$ cat config.mk
export PLATFORM = ihp-sg13g2
export DESIGN_NAME = axis_video_frame_src_flat
export DESIGN_NICKNAME = d
export VERILOG_FILES = /design/src/rtl/axis_video_frame_src_if.sv /design/src/rtl/axis_video_frame_src.sv /design/src/flat_wrapper.sv
export SDC_FILE = /design/constraint.sdc
export NUM_CORES = 1
export LEC_CHECK = 0
export BUFFER_PORTS_ARGS = -buffer_cell sg13g2_buf_2
export CORE_UTILIZATION = 59
export DETAILED_ROUTE_END_ITERATION = 6
export GPL_ROUTABILITY_DRIVEN = 0
export GPL_TIMING_DRIVEN = 0
export PLACE_DENSITY = 0.81
export SLEW_MARGIN = 20
export SYNTH_ARGS = -nofsm -noshare
export SYNTH_HDL_FRONTEND = slang
export SYNTH_SLANG_ARGS = --single-unit
$ cat constraint.sdc
create_clock -name ap_clk -period 1.7 [get_ports ap_clk]
set_input_delay 0.255 -clock ap_clk [delete_from_list [all_inputs] [get_ports ap_clk]]
set_output_delay 0.255 -clock ap_clk [all_outputs]
set_load 0.03 [all_outputs]
$ cat src/rtl/axis_video_frame_src_if.sv
// axis_video_frame_src_if: AXI4-Stream video bus (TDATA/TVALID/TREADY/TUSER/TLAST)
// master drives data/valid/user/last and samples ready; slave is the mirror image.
interface axis_video_frame_src_if #(parameter int C_W = 8);
  logic [3*C_W-1:0] TDATA;
  logic             TVALID;
  logic             TREADY;
  logic             TUSER;
  logic             TLAST;
  modport master (output TDATA, TVALID, TUSER, TLAST, input TREADY);
  modport slave  (input TDATA, TVALID, TUSER, TLAST, output TREADY);
endinterface

$ cat src/rtl/axis_video_frame_src.sv
// axis_video_frame_src: AXI4-Stream video test-pattern frame source with ap_ block handshake
// ap_clk/ap_rst: clock, sync active-high reset; ap_start/ap_ready/ap_done/ap_idle: block control;
// width/height/pattern_sel/solid_color: frame config latched on accept; m_axis_video: pixel stream;
// frame_cnt: frames completed since reset.
module axis_video_frame_src #(
  parameter int C_W   = 8,
  parameter int DIM_W = 12
) (
  input  logic                 ap_clk,
  input  logic                 ap_rst,
  input  logic                 ap_start,
  output logic                 ap_ready,
  output logic                 ap_done,
  output logic                 ap_idle,
  input  logic [DIM_W-1:0]     width,
  input  logic [DIM_W-1:0]     height,
  input  logic [1:0]           pattern_sel,
  input  logic [3*C_W-1:0]     solid_color,
  axis_video_frame_src_if.master m_axis_video,
  output logic [15:0]          frame_cnt
);
  localparam logic [1:0] S_IDLE = 2'd0, S_ACTIVE = 2'd1, S_DONE = 2'd2;
  logic [1:0] state_q, state_d, sel_q, sel_d;
  logic [DIM_W-1:0] x_q, x_d, y_q, y_d, w_q, w_d, h_q, h_d;
  logic [3*C_W-1:0] col_q, col_d, pix;
  logic [15:0] cnt_q, cnt_d;
  logic [C_W-1:0] xc, yc, sum;
  logic valid, fire, eol, eof;
  always_comb begin
    ap_idle = state_q == S_IDLE;
    ap_ready = ap_idle && ap_start;
    ap_done = state_q == S_DONE;
    valid = state_q == S_ACTIVE;
    fire = valid && m_axis_video.TREADY;
    eol = x_q == w_q - DIM_W'(1);
    eof = eol && y_q == h_q - DIM_W'(1);
    xc = x_q[C_W-1:0];
    yc = y_q[C_W-1:0];
    sum = xc + yc;
    // tagged pattern uses cnt_q directly: it only advances in DONE, so during ACTIVE it is the current frame index
    pix = sel_q == 2'd0 ? {yc, xc, sum} :
          sel_q == 2'd1 ? col_q :
          sel_q == 2'd2 ? {(3*C_W){x_q[3] ^ y_q[3]}} : {cnt_q[C_W-1:0], yc, xc};
    m_axis_video.TVALID = valid;
    m_axis_video.TDATA = valid ? pix : '0;
    m_axis_video.TUSER = valid && x_q == '0 && y_q == '0;
    m_axis_video.TLAST = valid && eol;
    frame_cnt = cnt_q;
    state_d = state_q;
    x_d = x_q;
    y_d = y_q;
    w_d = w_q;
    h_d = h_q;
    sel_d = sel_q;
    col_d = col_q;
    cnt_d = cnt_q;
    if (ap_ready) begin
      w_d = width;
      h_d = height;
      sel_d = pattern_sel;
      col_d = solid_color;
      x_d = '0;
      y_d = '0;
      state_d = (width != '0 && height != '0) ? S_ACTIVE : S_DONE;
    end
    if (fire) begin
      x_d = eol ? '0 : x_q + DIM_W'(1);
      y_d = eol ? y_q + DIM_W'(1) : y_q;
      state_d = eof ? S_DONE : state_q;
    end
    if (ap_done) begin
      state_d = S_IDLE;
      cnt_d = cnt_q + 16'd1;
    end
  end
  always_ff @(posedge ap_clk) begin
    if (ap_rst) begin
      state_q <= S_IDLE;
      x_q <= '0;
      y_q <= '0;
      w_q <= '0;
      h_q <= '0;
      sel_q <= '0;
      col_q <= '0;
      cnt_q <= '0;
    end else begin
      state_q <= state_d;
      x_q <= x_d;
      y_q <= y_d;
      w_q <= w_d;
      h_q <= h_d;
      sel_q <= sel_d;
      col_q <= col_d;
      cnt_q <= cnt_d;
    end
  end
endmodule

$ cat src/flat_wrapper.sv
// flat-port wrapper written by rule: the top's interface ports become plain ports
module axis_video_frame_src_flat 
#(
  parameter int C_W   = 8,
  parameter int DIM_W = 12
)
  (ap_clk, ap_rst, ap_start, ap_ready, ap_done, ap_idle, width, height, pattern_sel, solid_color, frame_cnt, m_axis_video_TDATA, m_axis_video_TVALID, m_axis_video_TUSER, m_axis_video_TLAST, m_axis_video_TREADY);
  axis_video_frame_src_if #(.C_W(C_W)) m_axis_video_i ();
  input  logic ap_clk;
  input  logic ap_rst;
  input  logic ap_start;
  output logic ap_ready;
  output logic ap_done;
  output logic ap_idle;
  input  logic [DIM_W-1:0] width;
  input  logic [DIM_W-1:0] height;
  input  logic [1:0] pattern_sel;
  input  logic [3*C_W-1:0] solid_color;
  output logic [15:0] frame_cnt;
  output wire logic [$bits(m_axis_video_i.TDATA)-1:0] m_axis_video_TDATA;
  output wire logic [$bits(m_axis_video_i.TVALID)-1:0] m_axis_video_TVALID;
  output wire logic [$bits(m_axis_video_i.TUSER)-1:0] m_axis_video_TUSER;
  output wire logic [$bits(m_axis_video_i.TLAST)-1:0] m_axis_video_TLAST;
  input wire logic [$bits(m_axis_video_i.TREADY)-1:0] m_axis_video_TREADY;
  assign m_axis_video_TDATA = m_axis_video_i.TDATA;
  assign m_axis_video_TVALID = m_axis_video_i.TVALID;
  assign m_axis_video_TUSER = m_axis_video_i.TUSER;
  assign m_axis_video_TLAST = m_axis_video_i.TLAST;
  assign m_axis_video_i.TREADY = m_axis_video_TREADY;
  axis_video_frame_src #(.C_W(C_W), .DIM_W(DIM_W)) u_core (.ap_clk(ap_clk), .ap_rst(ap_rst), .ap_start(ap_start), .ap_ready(ap_ready), .ap_done(ap_done), .ap_idle(ap_idle), .width(width), .height(height), .pattern_sel(pattern_sel), .solid_color(solid_color), .m_axis_video(m_axis_video_i), .frame_cnt(frame_cnt));
endmodule
Word level (Yosys, flattened, before mapping)

Cells that the tools add are included.

$add $sub $neg: 6
$mul: 0
Divide/modulo/power cells: 0
Magnitude comparators: 0
Equality and inequality tests: 8
Shift-type cells: 0
Muxes and demuxes: 13
Bitwise logic cells: 1
Reductions and logical operators: 17

Operators with widths:

| operator                                                             | number |
|---|---|
| 24-bit two-way mux                                                   | 4 |
| 12-bit two-way mux                                                   | 5 |
| 12-bit by 1-bit adder with 12-bit output, second input constant      | 2 |
| 12-bit == test                                                       | 2 |
| 12-bit logical NOT                                                   | 2 |
| 12-bit nonzero test                                                  | 2 |
| 12-bit by 1-bit subtractor with 12-bit output, second input constant | 2 |
| 16-bit by 1-bit adder with 16-bit output, second input constant      | 1 |
| 8-bit adder                                                          | 1 |
| 2-bit two-way mux                                                    | 4 |
| 1-bit logical AND                                                    | 7 |
| 2-bit by 1-bit == test with 1-bit output, second input constant      | 2 |
| 2-bit == test, second input constant                                 | 2 |
| 2-bit logical NOT                                                    | 2 |
| 2-bit != test, second input constant                                 | 2 |
| 2-bit AND reduction                                                  | 2 |
| 2-bit nonzero test                                                   | 1 |
| 2-bit OR reduction                                                   | 1 |
| 1-bit XOR                                                            | 1 |

Bits in registers: 92
Latch bits: 0
Memory bits (writable): 0
Bits in read-only memories: 0
Bits of input ports: 54
Output and inout bits: 46
Logic and storage cells: 53
Memories kept: 0

Longest topological paths before layout

Gate-level depths: netlist of the first run.

Word-level depth: 5
Depth in mapped cells: 10
Mapped depth without buffers: 8

Least setup slack after synthesis of the first run

No wires, ideal clock.

Path kind: register -> output
Start point: reg u_core.y_q[1]
End point: out m_axis_video_TDATA[3]
Arrival: 1.411 ns
Required time: 1.445 ns
Setup slack: 0.034 ns
Stages on the path, launching flop included: 9
Buffers on the path: 1
Cell sequence: dfrbpq_1 > buf_1 > a22oi_1 > nor3_1 > nor2_1 > nor2_1 > xnor2_1 > a221oi_1 > nor4_1

Word-level cells in the longest chain between the ends: 3

RTL lines:

| what                   | line                       | source |
|---|---|---|
| start, declared        | axis_video_frame_src.sv:24 | `logic [DIM_W-1:0] x_q, x_d, y_q, y_d, w_q, w_d, h_q, h_d;` |
| start signal, assigned | axis_video_frame_src.sv:89 | `y_q <= y_d;` |
| 8-bit adder            | axis_video_frame_src.sv:39 | `sum = xc + yc;` |
| 24-bit two-way mux     | axis_video_frame_src.sv:41 | `pix = sel_q == 2'd0 ? {yc, xc, sum} :` |
| 24-bit two-way mux     | axis_video_frame_src.sv:45 | `m_axis_video.TDATA = valid ? pix : '0;` |
| end, declared          | flat_wrapper.sv:20         | `output wire logic [$bits(m_axis_video_i.TDATA)-1:0] m_axis_video_TDATA;` |

No other way between the ends.

Final worst setup path of the first run

Start point: reg u_core.w_q[2]
End point: out m_axis_video_TLAST

Word-level cells in the longest chain between the ends: 3

RTL lines:

| what                                          | line                       | source |
|---|---|---|
| start, declared                               | axis_video_frame_src.sv:24 |  |
| start signal, assigned                        | axis_video_frame_src.sv:90 | `w_q <= w_d;` |
| 12-bit by 1-bit subtractor with 12-bit output | axis_video_frame_src.sv:35 | `eol = x_q == w_q - DIM_W'(1);` |
| 12-bit == test                                | axis_video_frame_src.sv:35 |  |
| 1-bit logical AND                             | axis_video_frame_src.sv:47 | `m_axis_video.TLAST = valid && eol;` |
| end, declared                                 | flat_wrapper.sv:23         | `output wire logic [$bits(m_axis_video_i.TLAST)-1:0] m_axis_video_TLAST;` |

No other way between the ends.

==> key figures, run 1 <==
Detailed routing
  • WL Metal3: approximately 12000 µm
  • Wire length per cell: 27.2 µm
  • Drc violations: 0
  • Vias per inst: 6.25
  • Remaining antenna violation count: 0
  • Final wirelength: 29800 µm
  • WL Metal4: between 3000 and 4000 µm
  • Via count: just under 7000
  • Drt pass-1 iters: 7
  • Initial drt markers: approximately 580
  • Wire length on Metal2: 14400 µm

Floorplan
  • Top-Level Pins: 100
  • Die footprint: 30000 µm²
  • Initial Util: 0.602
  • N_taps: 0
  • Chip width: 173 µm
  • Cell Rows: 36
  • Core box area: 18700 µm²
  • Die height: 173 µm

STA
  • Fin Clk Skew: 0.00485 ns
  • Max-fanout violation count: 1
  • Normalized max-slew margin: 0.823
  • Minimum clock period: 2.02 ns
  • Slew Viols, Final: 0
  • Final worst slack: -0.320 ns
  • Max Freq: 495 MHz
  • Final Hold Slack: 0.0842 ns
  • Setup Viol. Count Final: 46
  • Worst-Margin Slew: 0.444 ns
  • RSZ-0062 raised after global routing: yes
  • Final hold violations: 0
  • Fin crit share: 1.19

Power
  • PwrDens: 336 nW/µm²
  • Total power: 5.03 mW
  • Leakage: 345 nW
  • Peak VDD IR: 9.07 mV

CTS
  • H-Tree Depth: 4
  • Clock sinks: 92
  • Total CTS buffers: 17
  • Maximum clock path buffer count: 2
  • Clk slew on worst S/H paths: around 0.04 ns
  • CTS tree: done
  • Clk Latency, worst-skew pair: 0.34 ns
  • Clock Tree Root: buf_4

Finish
  • Share of cells above drive strength 1: 0.225
  • Inserted Diodes: 0
  • Number of non-filler instances in the completed layout: 1096
  • Synth-to-layout area growth: 32.8%
  • Core Util, Final: 0.799
  • Layout Nets: 1148

Critical path
  • Worst path depth: 9
  • Buf/Inv on CP: 4
  • Setup CP Type: register to primary output
  • Worst setup EP type: primary output
  • Slowest stage delay, CP: 0.25 ns
  • WP data required: 1.44 ns
  • Most frequent CP cell: buf_8
  • Largest delay share family, worst path: simple AND/OR/NAND/NOR gates
  • Arrival @ worst endpoint: approximately 1.8 ns
  • Highest-delay cell along the critical path: or4_1
  • Startpoint types: register
  • CP Max Fanout: 4
  • CP Cell Sequence: buf_8 > nor4_2 > buf_2 > nand4_1 > mux2_1 > or4_1 > buf_8 > nor2_2 > buf_8
  • R2r worst-path depth: 13

Logic synthesis
  • Synth Register Bits: 92
  • Distinct cells, synth: 33
  • Post-synthesis cell count: 785
  • Area leader, netlist: dfrbpq_1
  • Synth area leaders: dfrbpq_1, nand2_1, a21oi_1
  • Synth warnings: 1
  • Most used DFF post-synth: dfrbpq_1
  • Post-synth top area share: 0.399
  • Post-Syn Area per Cell: 14.4 µm²
  • Post-Syn Area: about 11000 µm²
  • Register area share after synthesis: 0.399

GRT
  • First-pass GRT wire length: 42900 µm
  • Initial antenna violation count: 0
  • Final global-route overflow total: 0
  • Total track usage: 0.123
  • Number of global-route vias before repair: 6360
  • Largest net degree at the start of global routing: 17

Placement
  • Port bufs: 98
  • Dpl cells: 1029
  • Detail Placement HPWL: around 21000 µm

Flow run
  • Number of max-cap violations: 0

Worst hold path
  • Hold Crit Depth: 3
  • Hold WC Path Type: input pin to register

Status
  • Failing checks: max-fanout violations, negative setup slack
  • Outcome: complete, but fails checks
==> state kept, by name, indices dropped and copies added, names as in the netlist <==
signal / flops
u_core.col_q: 24
u_core.frame_cnt: 16
u_core.h_q: 12
u_core.sel_q: 2
u_core.state_q: 2
u_core.w_q: 12
u_core.x_q: 12
u_core.y_q: 12
==> placed cells by master, fill, tap and decap left out, types with 11 or more instances in the layout <==
cell        n
nor3_1     16
nor2_1     43
buf_4      13
xor2_1     27
mux2_1     15
nand2b_1   11
buf_2     125
nand4_1    15
a21oi_1    74
and2_1     17
nand2_1   145
a22oi_1    16
nor4_1     11
o21ai_1    40
dfrbpq_1   82
nand3_1    40
tiehi      92
inv_1      21
xnor2_1    32
buf_8      48
nor2_2     14
buf_1      96
==> cell type report <==
class                   count  area [µm²]
repair buffers            207        2340
tie cells                  92         668
fillers                   770        3760
plain buffers              63         650
inverters                  22         136
clock inverters             4        21.8
flip-flops and latches     92        4530
multi-input cells         599        6250
clock buffers              17         392
==> synth_stat cells, types with 17 or more instances <==
cell and n:
dfrbpq_1 92, nand2_1 149, and2_1 17, a21oi_1 79, nand3_1 40, buf_1 55
nor2_1 57, xor2_1 27, inv_1 21, nor3_1 23, o21ai_1 40, xnor2_1 32
==> worst paths after layout <==
kind | from | endpoint | slack, ns
max | u_core.w_q[2]$_SDFFE_PP0P_ | m_axis_video_TLAST | -0.32
min | solid_color[23] | u_core.col_q[23]$_SDFFE_PP0P_ | 0.08
max reg2reg | u_core.w_q[2]$_SDFFE_PP0P_ | u_core.y_q[5]$_SDFFE_PP0P_ | -0.22
min reg2reg | u_core.col_q[6]$_SDFFE_PP0P_ | u_core.col_q[6]$_SDFFE_PP0P_ | 0.30
==> kinds of logic (layout without fill, tap and decap cells) <==
logic type | after synthesis | after routing | synth area share
compound gates | 146 | 146 | 0.125
flops | 92 | 92 | 0.399
mux | 23 | 23 | 0.0511
other cells | 1 | 92 | 0.000643
buf+inv | 93 | 313 | 0.0643
xor+xnor | 59 | 59 | 0.0759
simple gates | 371 | 371 | 0.284
==> per-layer routing <==
metal   vias up  share of wire  global-route usage
Metal5        -         0.0075            0.000232
Metal4       33           0.11             0.00749
Metal1     3311              -                   -
Metal3      456           0.40               0.186
Metal2     3047           0.48               0.317
==> tightest hold or removal path, stage by stage <==
cell,delay (ns)
buf_2,0.06
nand2_1,0.03
a21oi_1,0.05
==> report_power, final <==
part / internal, mW / switching, mW
Sequential: 3.02 / 0.0414
Combinational: 0.304 / 0.375
Clock: 0.717 / 0.572
==> metrics by stage <==
stage          instance area (µm²)  setup WS [ns]  TNS (ns)
4_1_cts                      14400         -0.279     -1.80
2_1_floorplan                11900         0.0337         0
5_1_grt                      15000         -0.449    -10.52
3_3_place_gp                 12800         -0.133    -0.357
3_5_place_dp                 13200         -0.338    -10.87
6_report                     15000         -0.320     -5.33
==> timing repair <==
item,in CTS,in global routing
gates resized for setup,116,86
endpoints found under the hold margin,0,0
pin swaps,36,37
endpoints found under the setup margin,84,54
setup buffers,39,27
hold buffers,0,0
Note: power is estimated with default switching activity, not from simulation.
==> inputs of run 2 (changes only) <==
- GPL_TIMING_DRIVEN: 0 -> not set
==> key figures, run 2 (synthesized netlist as in run 1, its figures left out) <==
CTS
  • Total CTS buffers: 17
  • H-Tree Depth: 4
  • Clock sinks: 92
  • Maximum clock path buffer count: 2
  • CTS Hold Buffers Added: 0
  • Clk slew on worst S/H paths: 0.04 ns
  • Clk Latency, worst-skew pair: 0.34 ns
  • Clock Tree Root: buf_4
  • CTS tree: done

Placement
  • Port bufs: 99
  • Dpl cell area: 13000 µm²
  • Detail Placement HPWL: approximately 21000 µm
  • Dpl ws: 0.0451 ns

Floorplan
  • Initial Util: 0.602
  • Die height: about 170 µm
  • Die footprint: 30000 µm²
  • Core box area: 18700 µm²
  • Top-Level Pins: 100
  • Cell Rows: 36
  • Chip width: 173 µm
  • N_taps: 0

Critical path
  • Most frequent CP cell: or4_1
  • R2R setup slack: -0.01 ns
  • Setup CP Type: register to primary output
  • Slowest stage delay, CP: 0.30 ns
  • WP data required: 1.44 ns
  • CP Max Fanout: 3
  • Highest-delay cell along the critical path: or4_1
  • CP Cell Sequence: buf_1 > or4_1 > nor3_2 > xnor2_1 > nand3b_1 > or4_1 > nor2_2 > buf_8
  • Worst setup EP type: primary output
  • Buf/Inv on CP: 2
  • Startpoint types: register
  • Arrival @ worst endpoint: roughly 1.7 ns
  • Largest delay share family, worst path: simple AND/OR/NAND/NOR gates

Detailed routing
  • Initial drt markers: 646
  • Drc violations: 0
  • Via count: between 6000 and 7000
  • Drt pass-1 iters: 5
  • Vias per inst: about 6.1
  • Remaining antenna violation count: 0
  • Wire length per cell: roughly 25 µm
  • Final wirelength: 26900 µm

Status
  • Outcome: complete, but fails checks
  • Failing checks: max-fanout violations, negative setup slack

Finish
  • Finished Cell Area: 14200 µm²
  • Commonest non-fill, non-tap cell in the layout: nand2_1
  • Layout Nets: about 1100
  • Leading cell types in the layout, fill and taps excluded: nand2_1, buf_2, buf_1
  • Fill cell count: around 850
  • Largest Register: u_core.col_q
  • Synth-to-layout area growth: 25.5%
  • Share of cells above drive strength 1: 0.194
  • Inserted Diodes: 0
  • Largest register FFs: 24

GRT
  • Final global-route overflow total: 0
  • Largest net degree at the start of global routing: 17
  • Initial antenna violation count: 0
  • Number of global-route vias before repair: 6271
  • First-pass GRT wire length: 41400 µm
  • Total track usage: 0.117

STA
  • Fin Clk Skew: between 0.003 and 0.004 ns
  • Final hold violations: 0
  • Setup Viol. Count Final: 9
  • Slew Viols, Final: 0
  • Worst-Margin Slew: 0.391 ns
  • RSZ-0062 raised after global routing: yes
  • Post-Route Setup TNS: -0.876 ns
  • Max-fanout violation count: 1
  • Final worst slack: -0.228 ns
  • Max Freq: 519 MHz
  • Minimum clock period: 1.93 ns
  • Final Hold Slack: 0.0809 ns
  • Normalized max-slew margin: 0.844
  • Fin crit share: 1.13

Flow run
  • Number of max-cap violations: 0

Power
  • Peak VDD IR: 10.1 mV
  • PwrDens: 349 nW/µm²
  • Leakage: 372 nW

Worst hold path
  • Hold WC Path Type: input pin to register
[run 2: routing by layer]
metal   vias up  global-route usage  wire, µm
Metal5        -             0.00186       127
Metal1     3239                   -         -
Metal3      337               0.163     10600
Metal2     2961               0.318     14200
Metal4       14             0.00435      1900
[run 2: cell type report]
| class | count | area [µm²] | area share |
|---|---|---|---|
| clock buffers | 17 | 392 | 0.0277 |
| multi-input cells | 599 | 6200 | 0.438 |
| flip-flops and latches | 92 | 4530 | 0.320 |
| repair buffers | 240 | 2210 | 0.156 |
| clock inverters | 4 | 21.8 | 0.00154 |
| tie cells | 92 | 668 | 0.0472 |
| inverters | 22 | 134 | 0.00948 |
[run 2: worst paths after layout]
| check | startpoint | endpoint | depth (start not counted) |
|---|---|---|---|
| hold / removal | solid_color[11] | u_core.col_q[11]$_SDFFE_PP0P_ | 3 |
| setup reg to reg | u_core.w_q[1]$_SDFFE_PP0P_ | u_core.x_q[0]$_SDFFE_PP0P_ | 11 |
| setup / recovery | u_core.w_q[1]$_SDFFE_PP0P_ | m_axis_video_TLAST | 8 |
| hold reg to reg | u_core.col_q[1]$_SDFFE_PP0P_ | u_core.col_q[1]$_SDFFE_PP0P_ | 2 |
[run 2: power breakdown]
part	switching (mW)	internal [mW]
sequential	0.0426	3.02
combinational	0.344	0.256
clock	0.553	0.718
total	0.940	4.00
[run 2: timing repair]
action                                  CTS  global route
endpoints found under the setup margin   25            41
setup buffers                            16            23
resized for setup                        54            53
pin swaps                                23            25
[run 2: worst register-to-register path: cells and delay by family, from the launching register on]
kind            cells  stage delay, ns
simple gates        5            0.77
flops               1            0.20
xor+xnor            1            0.11
compound gates      1            0.12
buf+inv             4            0.41
[run 2: metrics by stage]
step / cells / power [mW] / utilization
6_report: 1066 / 4.94 / 0.755
5_1_grt: 1066 / 5.10 / 0.755
4_1_cts: 1046 / 4.92 / 0.734
3_5_place_dp: 1010 / 3.63 / 0.695
3_3_place_gp: 1010 / 3.61 / 0.695
2_1_floorplan: 876 / 3.46 / -
==> inputs of run 3 (changes only) <==
- CORE_MARGIN: not set -> 25
- PLACE_DENSITY: 0.81 -> not set
- PLACE_DENSITY_LB_ADDON: not set -> 0.2
==> key figures, run 3 (synthesized netlist as in run 1, its figures left out) <==
Finish
  • Layout Nets: roughly 1100
  • Synth-to-layout area growth: 24.8%
  • Share of cells above drive strength 1: 0.206
  • Inserted Diodes: 0
  • Largest Register: u_core.col_q
  • Commonest non-fill, non-tap cell in the layout: nand2_1
  • Core Util, Final: 0.751
  • Largest register FFs: 24
  • Leading cell types in the layout, fill and taps excluded: nand2_1, buf_2, tiehi

Detailed routing
  • WL Metal4: 1710 µm
  • Wire length per cell: 26.0 µm
  • WL Metal3: 11300 µm
  • Remaining antenna violation count: 0
  • Initial drt markers: between 400 and 500
  • Via count: 6444
  • Vias per inst: 6.16
  • Drc violations: 0
  • Final wirelength: roughly 27000 µm
  • Wire length on Metal2: 14200 µm
  • Drt pass-1 iters: 4

Floorplan
  • Die height: 188 µm
  • N_taps: 0
  • Initial Util: 0.602
  • Cell Rows: 36
  • Top-Level Pins: 100
  • Die footprint: approximately 35000 µm²
  • Core box area: 18700 µm²
  • Chip width: around 190 µm

Worst hold path
  • Hold WC Path Type: input pin to register
  • Hold Crit Depth: 3
  • Hold_sp: solid_color[16]
  • WHS Endpoint: u_core.col_q[16]$_SDFFE_PP0P_

Critical path
  • Setup CP Type: register to primary output
  • WP data required: 1.44 ns
  • Arrival @ worst endpoint: 1.68 ns
  • Startpoint types: register
  • Crit path from: u_core.w_q[1]$_SDFFE_PP0P_
  • R2r worst-path depth: 10
  • Reg-to-reg endpoint: u_core.y_q[6]$_SDFFE_PP0P_
  • Worst R2R Start: u_core.w_q[1]$_SDFFE_PP0P_
  • R2R setup slack: -0.03 ns
  • Worst setup EP type: primary output
  • CP Max Fanout: 4

Status
  • Outcome: complete, but fails checks
  • Failing checks: max-fanout violations, negative setup slack

Power
  • Peak VDD IR: between 5 and 6 mV
  • PwrDens: between 300 and 400 nW/µm²
  • Leakage: 373 nW

GRT
  • First-pass GRT wire length: 41700 µm
  • Total track usage: 0.100
  • Number of global-route vias before repair: 6266
  • Largest net degree at the start of global routing: 17
  • Initial antenna violation count: 0
  • Final global-route overflow total: 0

CTS
  • H-Tree Depth: 4
  • Clk Latency, worst-skew pair: 0.35 ns
  • Clock Tree Root: buf_4
  • Clock sinks: 92
  • CTS Hold Buffers Added: 0
  • Maximum clock path buffer count: 2
  • Clk slew on worst S/H paths: around 0.040 ns
  • Total CTS buffers: 17
  • CTS tree: done

STA
  • Max-fanout violation count: 1
  • Final hold violations: 0
  • Worst-Margin Slew: 0.410 ns
  • RSZ-0062 raised after global routing: yes
  • Max Freq: 517 MHz
  • Slew Viols, Final: 0
  • Setup Viol. Count Final: 8
  • Final Hold Slack: 0.0742 ns
  • Fin crit share: 1.14
  • Post-Route Setup TNS: -0.758 ns
  • Minimum clock period: around 1.9 ns
  • Fin Clk Skew: 0.0111 ns
  • Final worst slack: -0.235 ns
  • Normalized max-slew margin: 0.836

Placement
  • Port bufs: 99
  • Detail Placement HPWL: between 20000 and 25000 µm

Flow run
  • Number of max-cap violations: 0
## run 3: changes by cell type in the layout (fill, tap and decap cells not counted), moves of 2 or more
cell / before / now
nand2_2: 5 / 7
nand2_1: 144 / 142
nor2_2: 9 / 13
a21oi_2: 3 / 6
nor4_2: 8 / 6
buf_1: 99 / 77
buf_8: 26 / 30
nor4_1: 11 / 13
inv_4: 2 / 0
a21oi_1: 76 / 73
nor3_2: 4 / 6
nor2_1: 48 / 44
nor3_1: 19 / 17
## run 3: critical path, cell delays in order (launching register included)
cell and delay (ns):
dfrbpq_2 0.19, nor4_2 0.21, buf_2 0.14, nand4_1 0.14, mux2_1 0.18, or4_1 0.26
nor2_2 0.09, buf_8 0.10
## run 3: cell type report
type	count	area, µm²
clock inverters	4	21.8
flip-flops and latches	92	4530
tie cells	92	668
inverters	22	125
fillers	854	4660
clock buffers	17	392
repair buffers	220	2120
multi-input cells	599	6230
## run 3: stage by stage
step	instance area, µm²	total power, mW	setup WS, ns	std cells
after detailed placement	13000	3.63	0.0320	999
after floorplan	11900	3.46	0.0337	876
after global routing	14100	5.11	-0.372	1046
after CTS	13700	4.92	-0.172	1036
final	14100	4.95	-0.235	1046
after global placement	13000	3.61	0.0699	999
## run 3: timing repair
action                                  4_1_cts  5_1_grt
setup buffers                                18       14
resized for setup                            60       55
endpoints found under the setup margin       26       50
pin swaps                                    25       33
## run 3: worst max-delay path by stage
stage	slack, ns	endpoint
floorplan	0.03	m_axis_video_TDATA[3]
global placement	0.07	u_core.y_q[0]$_SDFFE_PP0P_
detailed placement	0.03	u_core.x_q[3]$_SDFFE_PP0P_
CTS	-0.17	m_axis_video_TLAST
global route	-0.37	m_axis_video_TLAST
finish	-0.23	m_axis_video_TLAST
## run 3: where the power goes
| part | switching [mW] | total, mW | internal (mW) |
|---|---|---|---|
| clock | 0.564 | 1.28 | 0.718 |
| combinational | 0.344 | 0.603 | 0.259 |
| sequential | 0.0450 | 3.07 | 3.02 |
| total | 0.953 | 4.95 | 4.00 |
## run 3: layer usage
layer   up-vias  GRT usage  share of wire
Metal1     3202          -              -
Metal2     2943      0.256           0.52
Metal3      297      0.150           0.42
Metal4        2    0.00655          0.063
Metal5        -          0         0.0013
